`config.mk`:
```
export PLATFORM = ihp-sg13g2
export DESIGN_NAME = booth_mult_seq
export DESIGN_NICKNAME = d
export VERILOG_FILES = /design/src/rtl/booth_mult_seq.sv
export SDC_FILE = /design/constraint.sdc
export NUM_CORES = 1
export LEC_CHECK = 0
export BUFFER_PORTS_ARGS = -buffer_cell sg13g2_buf_2
export CELL_PAD_IN_SITES_DETAIL_PLACEMENT = 0
export CELL_PAD_IN_SITES_GLOBAL_PLACEMENT = 2
export CORE_MARGIN = 18
export CORE_UTILIZATION = 38
export CTS_CLUSTER_DIAMETER = 150
export CTS_CLUSTER_SIZE = 8
export DETAILED_ROUTE_END_ITERATION = 12
export PLACE_DENSITY = 0.88
export SKIP_LAST_GASP = 1
export SLEW_MARGIN = 20
export SYNTH_ARGS = -nofsm -noshare
export SYNTH_HDL_FRONTEND = slang
export SYNTH_SLANG_ARGS = --single-unit
```
`constraint.sdc`:
```
create_clock -name clk -period 2.2 [get_ports clk]
set_clock_uncertainty 0.2 [all_clocks]
set_input_delay 0.33 -clock clk [delete_from_list [all_inputs] [get_ports clk]]
set_output_delay 0.33 -clock clk [all_outputs]
set_load 0.05 [all_outputs]
```
`src/rtl/booth_mult_seq.sv`:
```
// booth_mult_seq
// ----------------------------------------------------------------------------
// Sequential radix-2 Booth multiplier. One add/subtract plus arithmetic shift
// per clock; operands are accepted on a valid/ready handshake and the product
// is presented on a second valid/ready handshake.
//
// Optional feature macro: BOOTH_UNSIGNED_EN
//   defined   -> adds the is_signed port; operands are widened by one bit at
//                load (sign- or zero-extended) and N = DATA_WIDTH+1.
//   undefined -> operands are always two's complement and N = DATA_WIDTH.
//
// Ports
//   clk           clock, rising edge
//   rst           synchronous active-high reset
//   in_valid      operand pair on m/q is valid
//   in_ready      block can accept operands (IDLE only)
//   m, q          multiplicand / multiplier
//   out_valid     final_result holds a completed product
//   out_ready     downstream consumes the result
//   final_result  2*DATA_WIDTH product
//   busy          operation in flight (RUN or DONE)
//   is_signed     (BOOTH_UNSIGNED_EN only) 1 = signed operands, 0 = unsigned
// ----------------------------------------------------------------------------
module booth_mult_seq #(
    parameter int DATA_WIDTH = 8
) (
    input  logic                      clk,
    input  logic                      rst,
    input  logic                      in_valid,
    output logic                      in_ready,
    input  logic [DATA_WIDTH-1:0]     m,
    input  logic [DATA_WIDTH-1:0]     q,
    output logic                      out_valid,
    input  logic                      out_ready,
    output logic [2*DATA_WIDTH-1:0]   final_result,
    output logic                      busy
`ifdef BOOTH_UNSIGNED_EN
    ,
    input  logic                      is_signed
`endif
);

`ifdef BOOTH_UNSIGNED_EN
    localparam int N = DATA_WIDTH + 1;
`else
    localparam int N = DATA_WIDTH;
`endif
    localparam int W     = N;
    localparam int CNT_W = $clog2(N + 1);
    localparam int RES_W = 2 * DATA_WIDTH;
    // Top bit of A that still lands inside the low RES_W bits of {A, Q}.
    localparam int AHI   = RES_W - W - 1;
    localparam logic [CNT_W-1:0] LAST = CNT_W'(N - 1);

    localparam logic [1:0] S_IDLE = 2'd0;
    localparam logic [1:0] S_RUN  = 2'd1;
    localparam logic [1:0] S_DONE = 2'd2;

    logic [1:0]       state_q,     state_d;
    logic [W:0]       a_q,         a_d;
    logic [W-1:0]     qr_q,        qr_d;
    logic             qm1_q,       qm1_d;
    logic [W:0]       m_q,         m_d;
    logic [CNT_W-1:0] cnt_q,       cnt_d;
    logic [RES_W-1:0] res_q,       res_d;
    logic             in_ready_q,  in_ready_d;
    logic             out_valid_q, out_valid_d;
    logic             busy_q,      busy_d;

    logic [W-1:0]     m_ext_s;
    logic [W-1:0]     q_ext_s;
    logic [W:0]       sum_s;
    logic [W:0]       a_shift_s;
    logic [W-1:0]     q_shift_s;
    logic [RES_W-1:0] res_next_s;

    // Operand widening applied at the accept edge.
`ifdef BOOTH_UNSIGNED_EN
    assign m_ext_s = {is_signed & m[DATA_WIDTH-1], m};
    assign q_ext_s = {is_signed & q[DATA_WIDTH-1], q};
`else
    assign m_ext_s = m;
    assign q_ext_s = q;
`endif

    // Booth recoding of {Q[0], q_minus_one}: subtract, add or keep M.
    always_comb begin
        case ({qr_q[0], qm1_q})
            2'b10:   sum_s = a_q - m_q;
            2'b01:   sum_s = a_q + m_q;
            default: sum_s = a_q;
        endcase
    end

    // Arithmetic right shift of {A, Q, q_minus_one}; A's sign bit is replicated.
    assign a_shift_s  = {sum_s[W], sum_s[W:1]};
    assign q_shift_s  = {sum_s[0], qr_q[W-1:1]};
    assign res_next_s = {a_shift_s[AHI:0], q_shift_s};

    // FSM and datapath next-state; handshake outputs follow the next state.
    always_comb begin
        state_d = state_q;
        a_d     = a_q;
        qr_d    = qr_q;
        qm1_d   = qm1_q;
        m_d     = m_q;
        cnt_d   = cnt_q;
        res_d   = res_q;
        case (state_q)
            S_IDLE: begin
                if (in_valid && in_ready_q) begin
                    a_d     = {(W+1){1'b0}};
                    qr_d    = q_ext_s;
                    qm1_d   = 1'b0;
                    m_d     = {m_ext_s[W-1], m_ext_s};
                    cnt_d   = {CNT_W{1'b0}};
                    state_d = S_RUN;
                end else begin
                    state_d = S_IDLE;
                end
            end
            S_RUN: begin
                a_d   = a_shift_s;
                qr_d  = q_shift_s;
                qm1_d = qr_q[0];
                cnt_d = cnt_q + CNT_W'(1);
                if (cnt_q == LAST) begin
                    res_d   = res_next_s;
                    state_d = S_DONE;
                end else begin
                    state_d = S_RUN;
                end
            end
            S_DONE: begin
                if (out_ready) begin
                    state_d = S_IDLE;
                end else begin
                    state_d = S_DONE;
                end
            end
            default: begin
                state_d = S_IDLE;
            end
        endcase
        in_ready_d  = (state_d == S_IDLE);
        out_valid_d = (state_d == S_DONE);
        busy_d      = (state_d == S_RUN) || (state_d == S_DONE);
    end

    // State registers with synchronous reset; in_ready stays low through reset.
    always_ff @(posedge clk) begin
        if (rst) begin
            state_q     <= S_IDLE;
            a_q         <= {(W+1){1'b0}};
            qr_q        <= {W{1'b0}};
            qm1_q       <= 1'b0;
            m_q         <= {(W+1){1'b0}};
            cnt_q       <= {CNT_W{1'b0}};
            res_q       <= {RES_W{1'b0}};
            in_ready_q  <= 1'b0;
            out_valid_q <= 1'b0;
            busy_q      <= 1'b0;
        end else begin
            state_q     <= state_d;
            a_q         <= a_d;
            qr_q        <= qr_d;
            qm1_q       <= qm1_d;
            m_q         <= m_d;
            cnt_q       <= cnt_d;
            res_q       <= res_d;
            in_ready_q  <= in_ready_d;
            out_valid_q <= out_valid_d;
            busy_q      <= busy_d;
        end
    end

    assign in_ready     = in_ready_q;
    assign out_valid    = out_valid_q;
    assign busy         = busy_q;
    assign final_result = res_q;

endmodule

```
==> impl_metrics.yaml, run 1 <==
run_status:
  status: "finished, final reports clean"
detailed_routing:
  postRouteAntennaNets: 0
  dr.pass1.iters: 4
  via_per_inst: 6.03
  routed_wirelength_um: 12800
  num_vias: 3325
  drc: 0
  wl_per_cell_um: 23.1
  drt_iter0_drc: 221
cells_and_area:
  seq_area_um2: 2400
  multi_input_area_um2: 3160
  nFillCells: 1000
  final_area_um2: 6970
  fin_nets: 566
  final_cell_mix: "nand2_1 (56), a21oi_1 (52), tiehi (49)"
  final_common_cell: "nand2_1"
  drive_gt1_frac: 0.118
  syn2layout_area_growth_pct: 14.8
  diodes: 0
grt:
  antenna_found_initial: 0
  grt_max_degree: 9
  gr-usage-metal4: 0
  grt_pass1_wl_um: 20600
  globalRouteOverflowTotal: 0
  grt.busiest_layer: "Metal2"
  use_metal3: 0.102
  grtUsageTotal: 0.0663
  grt_pass1_vias: 3292
  use_metal2: 0.172
timing:
  drv_fanout: 0
  fin_hold_ws_ns: 0.0663
  fin_crit_ns: 2.06
  fmaxAchievable_ghz: 0.485
  final.setup.tns_ns: 0
  slew_violations: 0
  tightest_slew_ns: 0.585
  setup_viol: 0
  period_share: 0.937
  relSlewSlack: 0.767
  final-hold-violation-count: 0
setup_path:
  crit_type: "flop to flop"
  path_buf_inv: 4
  crit_slowest_cell: "dfrbpq_1"
  crit_path_frequent_cell: "buf_1"
  critPathCaptureType: "flop"
  worstSetupStartpointType: "flop"
  worstPathCellList: "buf_2 > nand2_1 > nor4_1 > nor4_1 > a221oi_1 > buf_1 > buf_1 > a22oi_1 > buf_1 > nand3_1 > o21ai_1 > nor4_2 > a21oi_1"
  cpPeakStageDelay_ns: 0.24
  critical-path-top-delay-family: "buffers and inverters"
  arrival_ns: 1.97
  worstPathMaxFanout: 8
  required_ns: 2.11
logic_synthesis:
  yosysSeqAreaShare: 0.395
  synth_cells: 437
  syn_area_per_cell_um2: 13.9
  synth_comb_area_leader: "simple AND/OR/NAND/NOR gates"
  synth_simple_gate_area_frac: 0.306
  synthesis.area_um2: 6070
  yosysWarnings: 1
  synth_xor_area_frac: 0.0311
  ys.flop_type: "dfrbpq_1"
  synth_compound_area_frac: 0.165
  synth-seq-cells: 49
  synthMuxAreaShare: 0.0179
  synth_largest_area_cell: "dfrbpq_1"
  synth_cell_types: 33
  ys_top_cells_by_area: "dfrbpq_1 (40%), a21oi_1 (7.8%), nand2_1 (6.7%), nor2_1 (5.3%), buf_1 (4.1%)"
  synth_top_area_frac: 0.395
hold_path:
  min_path_type: "input port to flop"
die:
  die_w_um: 162
  nWellTaps: 0
  dieArea_um2: 26400
  core_area_um2: 15700
  io_pins: 39
  die_y_um: 162
  start_util: 0.387
  row_count: 33
power:
  p_leak_nw: 562
  power.density_nw_per_um2: 272
  ir_drop_mv: 2.52
  total_power_mw: 1.90
clock_network:
  cts-root-buf: "buf_4"
  numCtsBuffers: 9
  clock_sinks: 49
  cts_tree: "built"
  htreeDepth: 3
  clock_path_buffers: 2
  insertion_delay_ns: 0.23
  postCtsHoldBufs: 0
  clk_pin_slew_ns: 0.05
placed_design:
  dpl_cell_area_um2: 6750
  dpl.hpwl_um: 10100
  io_buffers: 38
  gp_congestion: 0.505
job:
  maxCapViolations: 0
-- layer usage --
layer | part of all wire | vias up | wire length, um
Metal1 | - | 1733 | -
Metal5 | 0 | - | 0
Metal2 | 0.52 | 1481 | 6680
Metal3 | 0.43 | 111 | 5470
Metal4 | 0.048 | 0 | 607
-- cell usage after synthesis, types with 2 or more instances --
cell and number:
buf_2 8, and3_1 5, nor3_1 18, nor2_1 44, inv_1 14, mux2_1 6
nand4_1 12, nor2b_1 3, nand2b_1 9, and2_1 4, xnor2_1 12, buf_8 2
nand3_1 24, a21o_1 5, buf_1 34, or2_1 5, and4_1 2, dfrbpq_1 49
a22oi_1 6, o21ai_1 27, nor4_1 10, a21oi_1 52, or4_1 2, a221oi_1 11
nand2_1 56, nand3b_1 7, nor4_2 4
-- worst reg2reg max path: cells and delay by family, from the launching register on --
kind / cells / stage delay, ns
buffers and inverters: 4 / 0.51
AND/OR/NAND/NOR: 5 / 0.50
AO/OA/AOI/OAI: 4 / 0.50
flip-flops: 1 / 0.24
-- kinds of logic (layout without fill, tap and decap cells) --
family                    count (synthesis)  in the layout
AOI/OAI and AO/OA                       101            101
xor gates and xnor gates                 13             13
muxes                                     6              6
buffers and inverters                    60            126
other                                     1             49
and+or+nand+nor                         207            207
DFF                                      49             49
-- state kept, by name, indices dropped and copies added (netlist names) --
name / flops
qr_q: 8
in_ready: 1
final_result: 16
state_q: 2
cnt_q: 4
busy: 1
qm1_q: 1
m_q: 8
a_q: 8
-- stage by stage --
step / util / cells / setup slack (ns)
3_5_place_dp: 0.430 / 530 / 0.101
3_3_place_gp: 0.430 / 530 / 0.153
5_1_grt: 0.444 / 551 / -0.00783
4_1_cts: 0.441 / 546 / 0.0911
6_report: 0.444 / 551 / 0.138
2_1_floorplan: - / 485 / 0.274
-- timing repair --
item,4_1_cts,5_1_grt
setup buffers,0,5
setup endpoints to repair,0,7
resized for setup,0,5
-- area by class of cell --
| class | count | area share |
|---|---|---|
| Timing Repair Buffer | 96 | 0.115 |
| Clock buffer | 9 | 0.0187 |
| Clock inverter | 7 | 0.00546 |
| Inverter | 14 | 0.0109 |
| Tie cell | 49 | 0.0510 |
| Multi-Input combinational cell | 327 | 0.454 |
| Sequential cell | 49 | 0.345 |
-- path summary, 6_finish.rpt --
kind | from | depth (start not counted) | slack [ns] | end
setup / recovery | m_q[1]$_SDFFE_PP0P_ | 13 | 0.14 | final_result[15]$_SDFFE_PP0P_
setup reg to reg | m_q[1]$_SDFFE_PP0P_ | 13 | 0.14 | final_result[15]$_SDFFE_PP0P_
hold / removal | m[3] | 3 | 0.07 | m_q[3]$_SDFFE_PP0P_
hold reg to reg | final_result[5]$_SDFFE_PP0P_ | 2 | 0.10 | final_result[5]$_SDFFE_PP0P_
-- where the power goes --
| group | internal [mW] | switching, mW | total, mW |
|---|---|---|---|
| Combinational | 0.111 | 0.167 | 0.278 |
| Clock | 0.160 | 0.202 | 0.363 |
| Sequential | 1.24 | 0.0210 | 1.26 |
Note: power is estimated with default switching activity, not from simulation.
==> run 2, diff against run 1 <==
--- a/config.mk
+++ b/config.mk
@@ -14,6 +14,7 @@
 export CTS_CLUSTER_SIZE = 8
 export DETAILED_ROUTE_END_ITERATION = 12
 export PLACE_DENSITY = 0.88
+export RECOVER_POWER = 50
 export SKIP_LAST_GASP = 1
 export SLEW_MARGIN = 20
 export SYNTH_ARGS = -nofsm -noshare
==> constraint.sdc (replaced) <==
create_clock -name clk -period 2.2 [get_ports clk]
set_clock_uncertainty 0.2 [all_clocks]
set_input_delay 0.33 -clock clk [delete_from_list [all_inputs] [get_ports clk]]
set_output_delay 0.33 -clock clk [all_outputs]
set_load 0.1 [all_outputs]
==> impl_metrics.yaml, run 2 (synthesized netlist as in run 1, its figures left out) <==
clock_network:
  numCtsBuffers: 9
  insertion_delay_ns: 0.23
  htreeDepth: 3
  clk_pin_slew_ns: 0.05
  clock_sinks: 49
  cts-root-buf: "buf_4"
  clock_path_buffers: 2
  cts_tree: "built"
  postCtsHoldBufs: 0
cells_and_area:
  final_common_cell: "buf_1"
  final_cell_mix: "buf_1 (67), nand2_1 (56), a21oi_1 (52)"
  drive_gt1_frac: 0.0835
  nFillCells: 1007
  fin_nets: 566
  fin_cells: 551
  syn2layout_area_growth_pct: 14.2
  diodes: 0
  largest_register_ffs: 16
placed_design:
  dpl.hpwl_um: 10100
  io_buffers: 38
  gp_congestion: 0.505
  pre_cts_ws_ns: 0.101
  numPlacedInstances: 530
die:
  core_area_um2: 15700
  row_count: 33
  start_util: 0.387
  nWellTaps: 0
  die_w_um: 162
  dieArea_um2: 26400
  io_pins: 39
  die_y_um: 162
detailed_routing:
  wl_metal2_um: 6590
  dr.pass1.iters: 4
  drc: 0
  wl_per_cell_um: 23.1
  wl_metal3_um: 5470
  routed_wirelength_um: 12700
  postRouteAntennaNets: 0
  drt_iter0_drc: 230
  via_per_inst: 6.04
  num_vias: 3327
  metal4_length_um: 655
timing:
  final.setup.tns_ns: 0
  relSlewSlack: 0.765
  tightest_slew_ns: 0.590
  final-hold-violation-count: 0
  drv_fanout: 0
  fmaxAchievable_ghz: 0.485
  slew_violations: 0
  period_share: 0.936
  timing.final.ws_setup_ns: 0.140
  setup_viol: 0
  fin_crit_ns: 2.06
grt:
  grtUsageTotal: 0.0663
  grt_pass1_vias: 3292
  antenna_found_initial: 0
  grt_max_degree: 9
  grt_pass1_wl_um: 20600
  globalRouteOverflowTotal: 0
power:
  power.density_nw_per_um2: 274
  netSwitchingFraction: 0.208
  p_sw_uw: 396
  clockPowerShare: 0.191
  combinationalPowerShare: 0.149
  p_leak_nw: 562
  internal-power_mw: 1.51
  seqPwrFrac: 0.661
  ir_drop_mv: 1.94
setup_path:
  critPathCaptureType: "flop"
  worstPathMaxFanout: 7
  crit_type: "flop to flop"
  r2r_slack_ns: 0.14
  timing.rr.start: "m_q[0]$_SDFFE_PP0P_"
  reg2reg_depth: 10
  worstSetupStartpointType: "flop"
  arrival_ns: 1.97
  rr_endpoint: "final_result[13]$_SDFFE_PP0P_"
  required_ns: 2.11
hold_path:
  hold_end: "m_q[3]$_SDFFE_PP0P_"
  min_path_type: "input port to flop"
  whs_path_depth: 3
  worstHoldStart: "m[3]"
run_status:
  status: "finished, final reports clean"
job:
  maxCapViolations: 0
[run 2: cell types whose count changed in the layout (fill, tap and decap cells not counted)]
| cell | change |
|---|---|
| buf_2 | -19 |
| buf_1 | +19 |
[run 2: critical path: stages (launching register included)]
cell      delay [ns]
dfrbpq_1        0.22
nor4_2          0.20
buf_2           0.16
nor4_2          0.06
nor4_2          0.24
a221oi_1        0.15
a22oi_1         0.21
and3_1          0.18
a21oi_1         0.10
nor3_1          0.15
nor2_1          0.07
[run 2: through the flow]
step                cell area [um2]  power (mW)  hold WS, ns   util
global placement               6750        1.54       0.0891  0.430
finish                         6940        1.90       0.0679  0.442
global route                   6940        1.99       0.0452  0.442
CTS                            6920        1.91       0.0548  0.441
detailed placement             6750        1.54       0.0945  0.430
floorplan                      6420        1.48       0.0834      -
[run 2: area by class of cell]
class | instances | area [um2] | area share
flip-flops and latches | 49 | 2400 | 0.346
repair buffers | 96 | 769 | 0.111
clock buffers | 9 | 131 | 0.0188
tie cells | 49 | 356 | 0.0513
multi-input cells | 327 | 3160 | 0.456
inverters | 14 | 76.2 | 0.0110
clock inverters | 7 | 38.1 | 0.00549
[run 2: worst max path at each step]
stage	start	to	slack [ns]	cells past startpoint
after floorplan	m_q[1]$_SDFFE_PP0P_	a_q[7]$_SDFFE_PP0P_	0.27	11
after global placement	m_q[0]$_SDFFE_PP0P_	final_result[12]$_SDFFE_PP0P_	0.15	11
after detailed placement	m_q[2]$_SDFFE_PP0P_	final_result[12]$_SDFFE_PP0P_	0.10	11
after CTS	m_q[2]$_SDFFE_PP0P_	final_result[12]$_SDFFE_PP0P_	0.09	11
after global routing	qr_q[0]$_SDFFE_PP0P_	a_q[7]$_SDFFE_PP0P_	-0.008	12
final	m_q[0]$_SDFFE_PP0P_	final_result[13]$_SDFFE_PP0P_	0.14	10
[run 2: what timing repair did]
action / in CTS / in global routing
resized for setup: 0 / 5
endpoints found under the setup margin: 0 / 7
setup buffers: 0 / 5
[run 2: layer usage]
layer,share of wire,vias to the layer above,GRT usage
Metal4,0.051,2,0
Metal1,-,1731,-
Metal3,0.43,120,0.102
Metal2,0.52,1474,0.172
Metal5,0.0021,-,0
[run 2: power by group through the flow]
stage                     clock, mW  combinational (mW)  sequential (mW)
final                         0.363               0.283             1.26
after global routing          0.414               0.314             1.26
after CTS                     0.379               0.271             1.26
after detailed placement          0               0.270             1.27
after global placement            0               0.270             1.27
after floorplan                   0               0.203             1.27
==> run 3, diff against run 2 <==
--- a/config.mk
+++ b/config.mk
@@ -6,14 +6,14 @@
 export NUM_CORES = 1
 export LEC_CHECK = 0
 export BUFFER_PORTS_ARGS = -buffer_cell sg13g2_buf_2
-export CELL_PAD_IN_SITES_DETAIL_PLACEMENT = 0
-export CELL_PAD_IN_SITES_GLOBAL_PLACEMENT = 2
+export CELL_PAD_IN_SITES_DETAIL_PLACEMENT = 1
+export CELL_PAD_IN_SITES_GLOBAL_PLACEMENT = 1
 export CORE_MARGIN = 18
-export CORE_UTILIZATION = 38
+export CORE_UTILIZATION = 39
 export CTS_CLUSTER_DIAMETER = 150
 export CTS_CLUSTER_SIZE = 8
 export DETAILED_ROUTE_END_ITERATION = 12
-export PLACE_DENSITY = 0.88
+export PLACE_DENSITY = 0.76
 export RECOVER_POWER = 50
 export SKIP_LAST_GASP = 1
 export SLEW_MARGIN = 20
==> constraint.sdc (replaced) <==
create_clock -name clk -period 2.7 [get_ports clk]
set_clock_uncertainty 0.2 [all_clocks]
set_input_delay 0.405 -clock clk [delete_from_list [all_inputs] [get_ports clk]]
set_output_delay 0.405 -clock clk [all_outputs]
set_load 0.1 [all_outputs]
==> impl_metrics.yaml, run 3 (synthesized netlist as in run 1, its figures left out) <==
setup_path:
  startpoint: "qr_q[0]$_SDFFE_PP0P_"
  worstPathMaxFanout: 8
  required_ns: 2.62
  crit_type: "flop to flop"
  timing.rr.start: "qr_q[0]$_SDFFE_PP0P_"
  cpPeakStageDelay_ns: 0.32
  arrival_ns: 2.26
  worstSetupStartpointType: "flop"
  critPathCaptureType: "flop"
  r2r_slack_ns: 0.35
  worstSetupEndpoint: "final_result[12]$_SDFFE_PP0P_"
  reg2reg_depth: 10
  rr_endpoint: "final_result[12]$_SDFFE_PP0P_"
  crit_slowest_cell: "a221oi_1"
  worstPathCellList: "nand2b_1 > buf_1 > and4_1 > nor4_1 > a221oi_1 > nand2_1 > a221oi_1 > a21oi_1 > nor4_1 > nor3_1"
die:
  core_area_um2: 15000
  start_util: 0.404
  die_w_um: 161
  io_pins: 39
  nWellTaps: 0
  row_count: 32
  dieArea_um2: 25900
  die_y_um: 161
cells_and_area:
  largest_register_ffs: 16
  final_cell_mix: "nand2_1 (56), buf_1 (55), a21oi_1 (52)"
  drive_gt1_frac: 0.0660
  syn2layout_area_growth_pct: 11.1
  fin_nets: 545
  final_common_cell: "nand2_1"
  diodes: 0
  fin_cells: 530
clock_network:
  clk_pin_slew_ns: 0.05
  htreeDepth: 3
  postCtsSetupBuffers: 0
  cts_tree: "built"
  insertion_delay_ns: 0.23
  clock_path_buffers: 2
  clock_sinks: 49
  cts-root-buf: "buf_4"
  postCtsHoldBufs: 0
  cts.repair.resized: 0
  numCtsBuffers: 9
detailed_routing:
  postRouteAntennaNets: 0
  drc: 0
  wl_per_cell_um: 25.6
  wl_metal3_um: 5790
  via_per_inst: 6.07
  num_vias: 3216
  wl_metal2_um: 7350
  routed_wirelength_um: 13600
  dr.pass1.iters: 4
  metal4_length_um: 409
  drt_iter0_drc: 233
power:
  ir_drop_mv: 1.96
  p_leak_nw: 481
  power.density_nw_per_um2: 229
timing:
  final-hold-violation-count: 0
  period_share: 0.870
  rsz0062_at_grt: "false"
  relSlewSlack: 0.825
  tightest_slew_ns: 0.438
  fmaxAchievable_ghz: 0.426
  drv_fanout: 0
  setup_viol: 0
  fin_crit_ns: 2.35
  final.setup.tns_ns: 0
  slew_violations: 0
placed_design:
  dpl.hpwl_um: 10700
  numPlacedInstances: 514
  gp_congestion: 0.505
  io_buffers: 38
grt:
  grtUsageTotal: 0.0742
  globalRouteOverflowTotal: 0
  grt_max_degree: 9
  grt_pass1_vias: 3486
  antenna_found_initial: 0
  grt_pass1_wl_um: 22400
job:
  maxCapViolations: 0
run_status:
  status: "finished, final reports clean"
hold_path:
  min_path_type: "flop to flop"
-- run 3: changes by cell type in the layout (fill, tap and decap cells not counted), sizes merged --
cell,change
buf,-21
-- run 3: stage by stage --
step	power, mW	util	hold WS (ns)	area [um2]	setup slack [ns]
after floorplan	1.20	-	0.0834	6420	0.774
after global placement	1.25	0.440	0.0869	6610	0.503
final	1.55	0.449	0.105	6750	0.352
after CTS	1.56	0.451	0.107	6780	0.363
after detailed placement	1.25	0.440	0.0929	6610	0.388
after global routing	1.62	0.449	0.107	6750	0.117
-- run 3: report_power, final --
part           switching, mW  total (mW)  internal, mW
clock network          0.174       0.305         0.131
registers             0.0170        1.02          1.01
logic                  0.139       0.218        0.0784
-- run 3: cell type report --
cell class	instances	area, um2
multi-input combinational	327	3160
fill	1145	8290
sequential	49	2400
clock buffer	9	131
tie	49	356
inverter	14	76.2
clock inverter	7	38.1
timing repair buffer	75	581
-- run 3: critical path: cells and delay by family, from the launching register on --
kind            cells  cell delay [ns]
simple gates        6             0.82
compound gates      3             0.78
flops               1             0.28
buf+inv             1             0.15
-- run 3: metal layers --
metal   share of wire  up-vias  global-route usage
Metal1              -     1689                   -
Metal2           0.54     1469               0.192
Metal3           0.43       56               0.112
Metal4          0.030        2             0.00229
Metal5        0.00074        -                   0
-- run 3: worst min-delay path by stage --
stage / start / to / slack (ns) / cells past startpoint
2_1_floorplan: qr_q[7]$_SDFFE_PP0P_ / final_result[6]$_SDFFE_PP0P_ / 0.08 / 2
4_1_cts: final_result[2]$_SDFFE_PP0P_ / final_result[2]$_SDFFE_PP0P_ / 0.11 / 2
6_report: final_result[0]$_SDFFE_PP0P_ / final_result[0]$_SDFFE_PP0P_ / 0.10 / 2
3_5_place_dp: final_result[2]$_SDFFE_PP0P_ / final_result[2]$_SDFFE_PP0P_ / 0.09 / 2
5_1_grt: m[3] / m_q[3]$_SDFFE_PP0P_ / 0.11 / 3
3_3_place_gp: final_result[4]$_SDFFE_PP0P_ / final_result[4]$_SDFFE_PP0P_ / 0.09 / 2
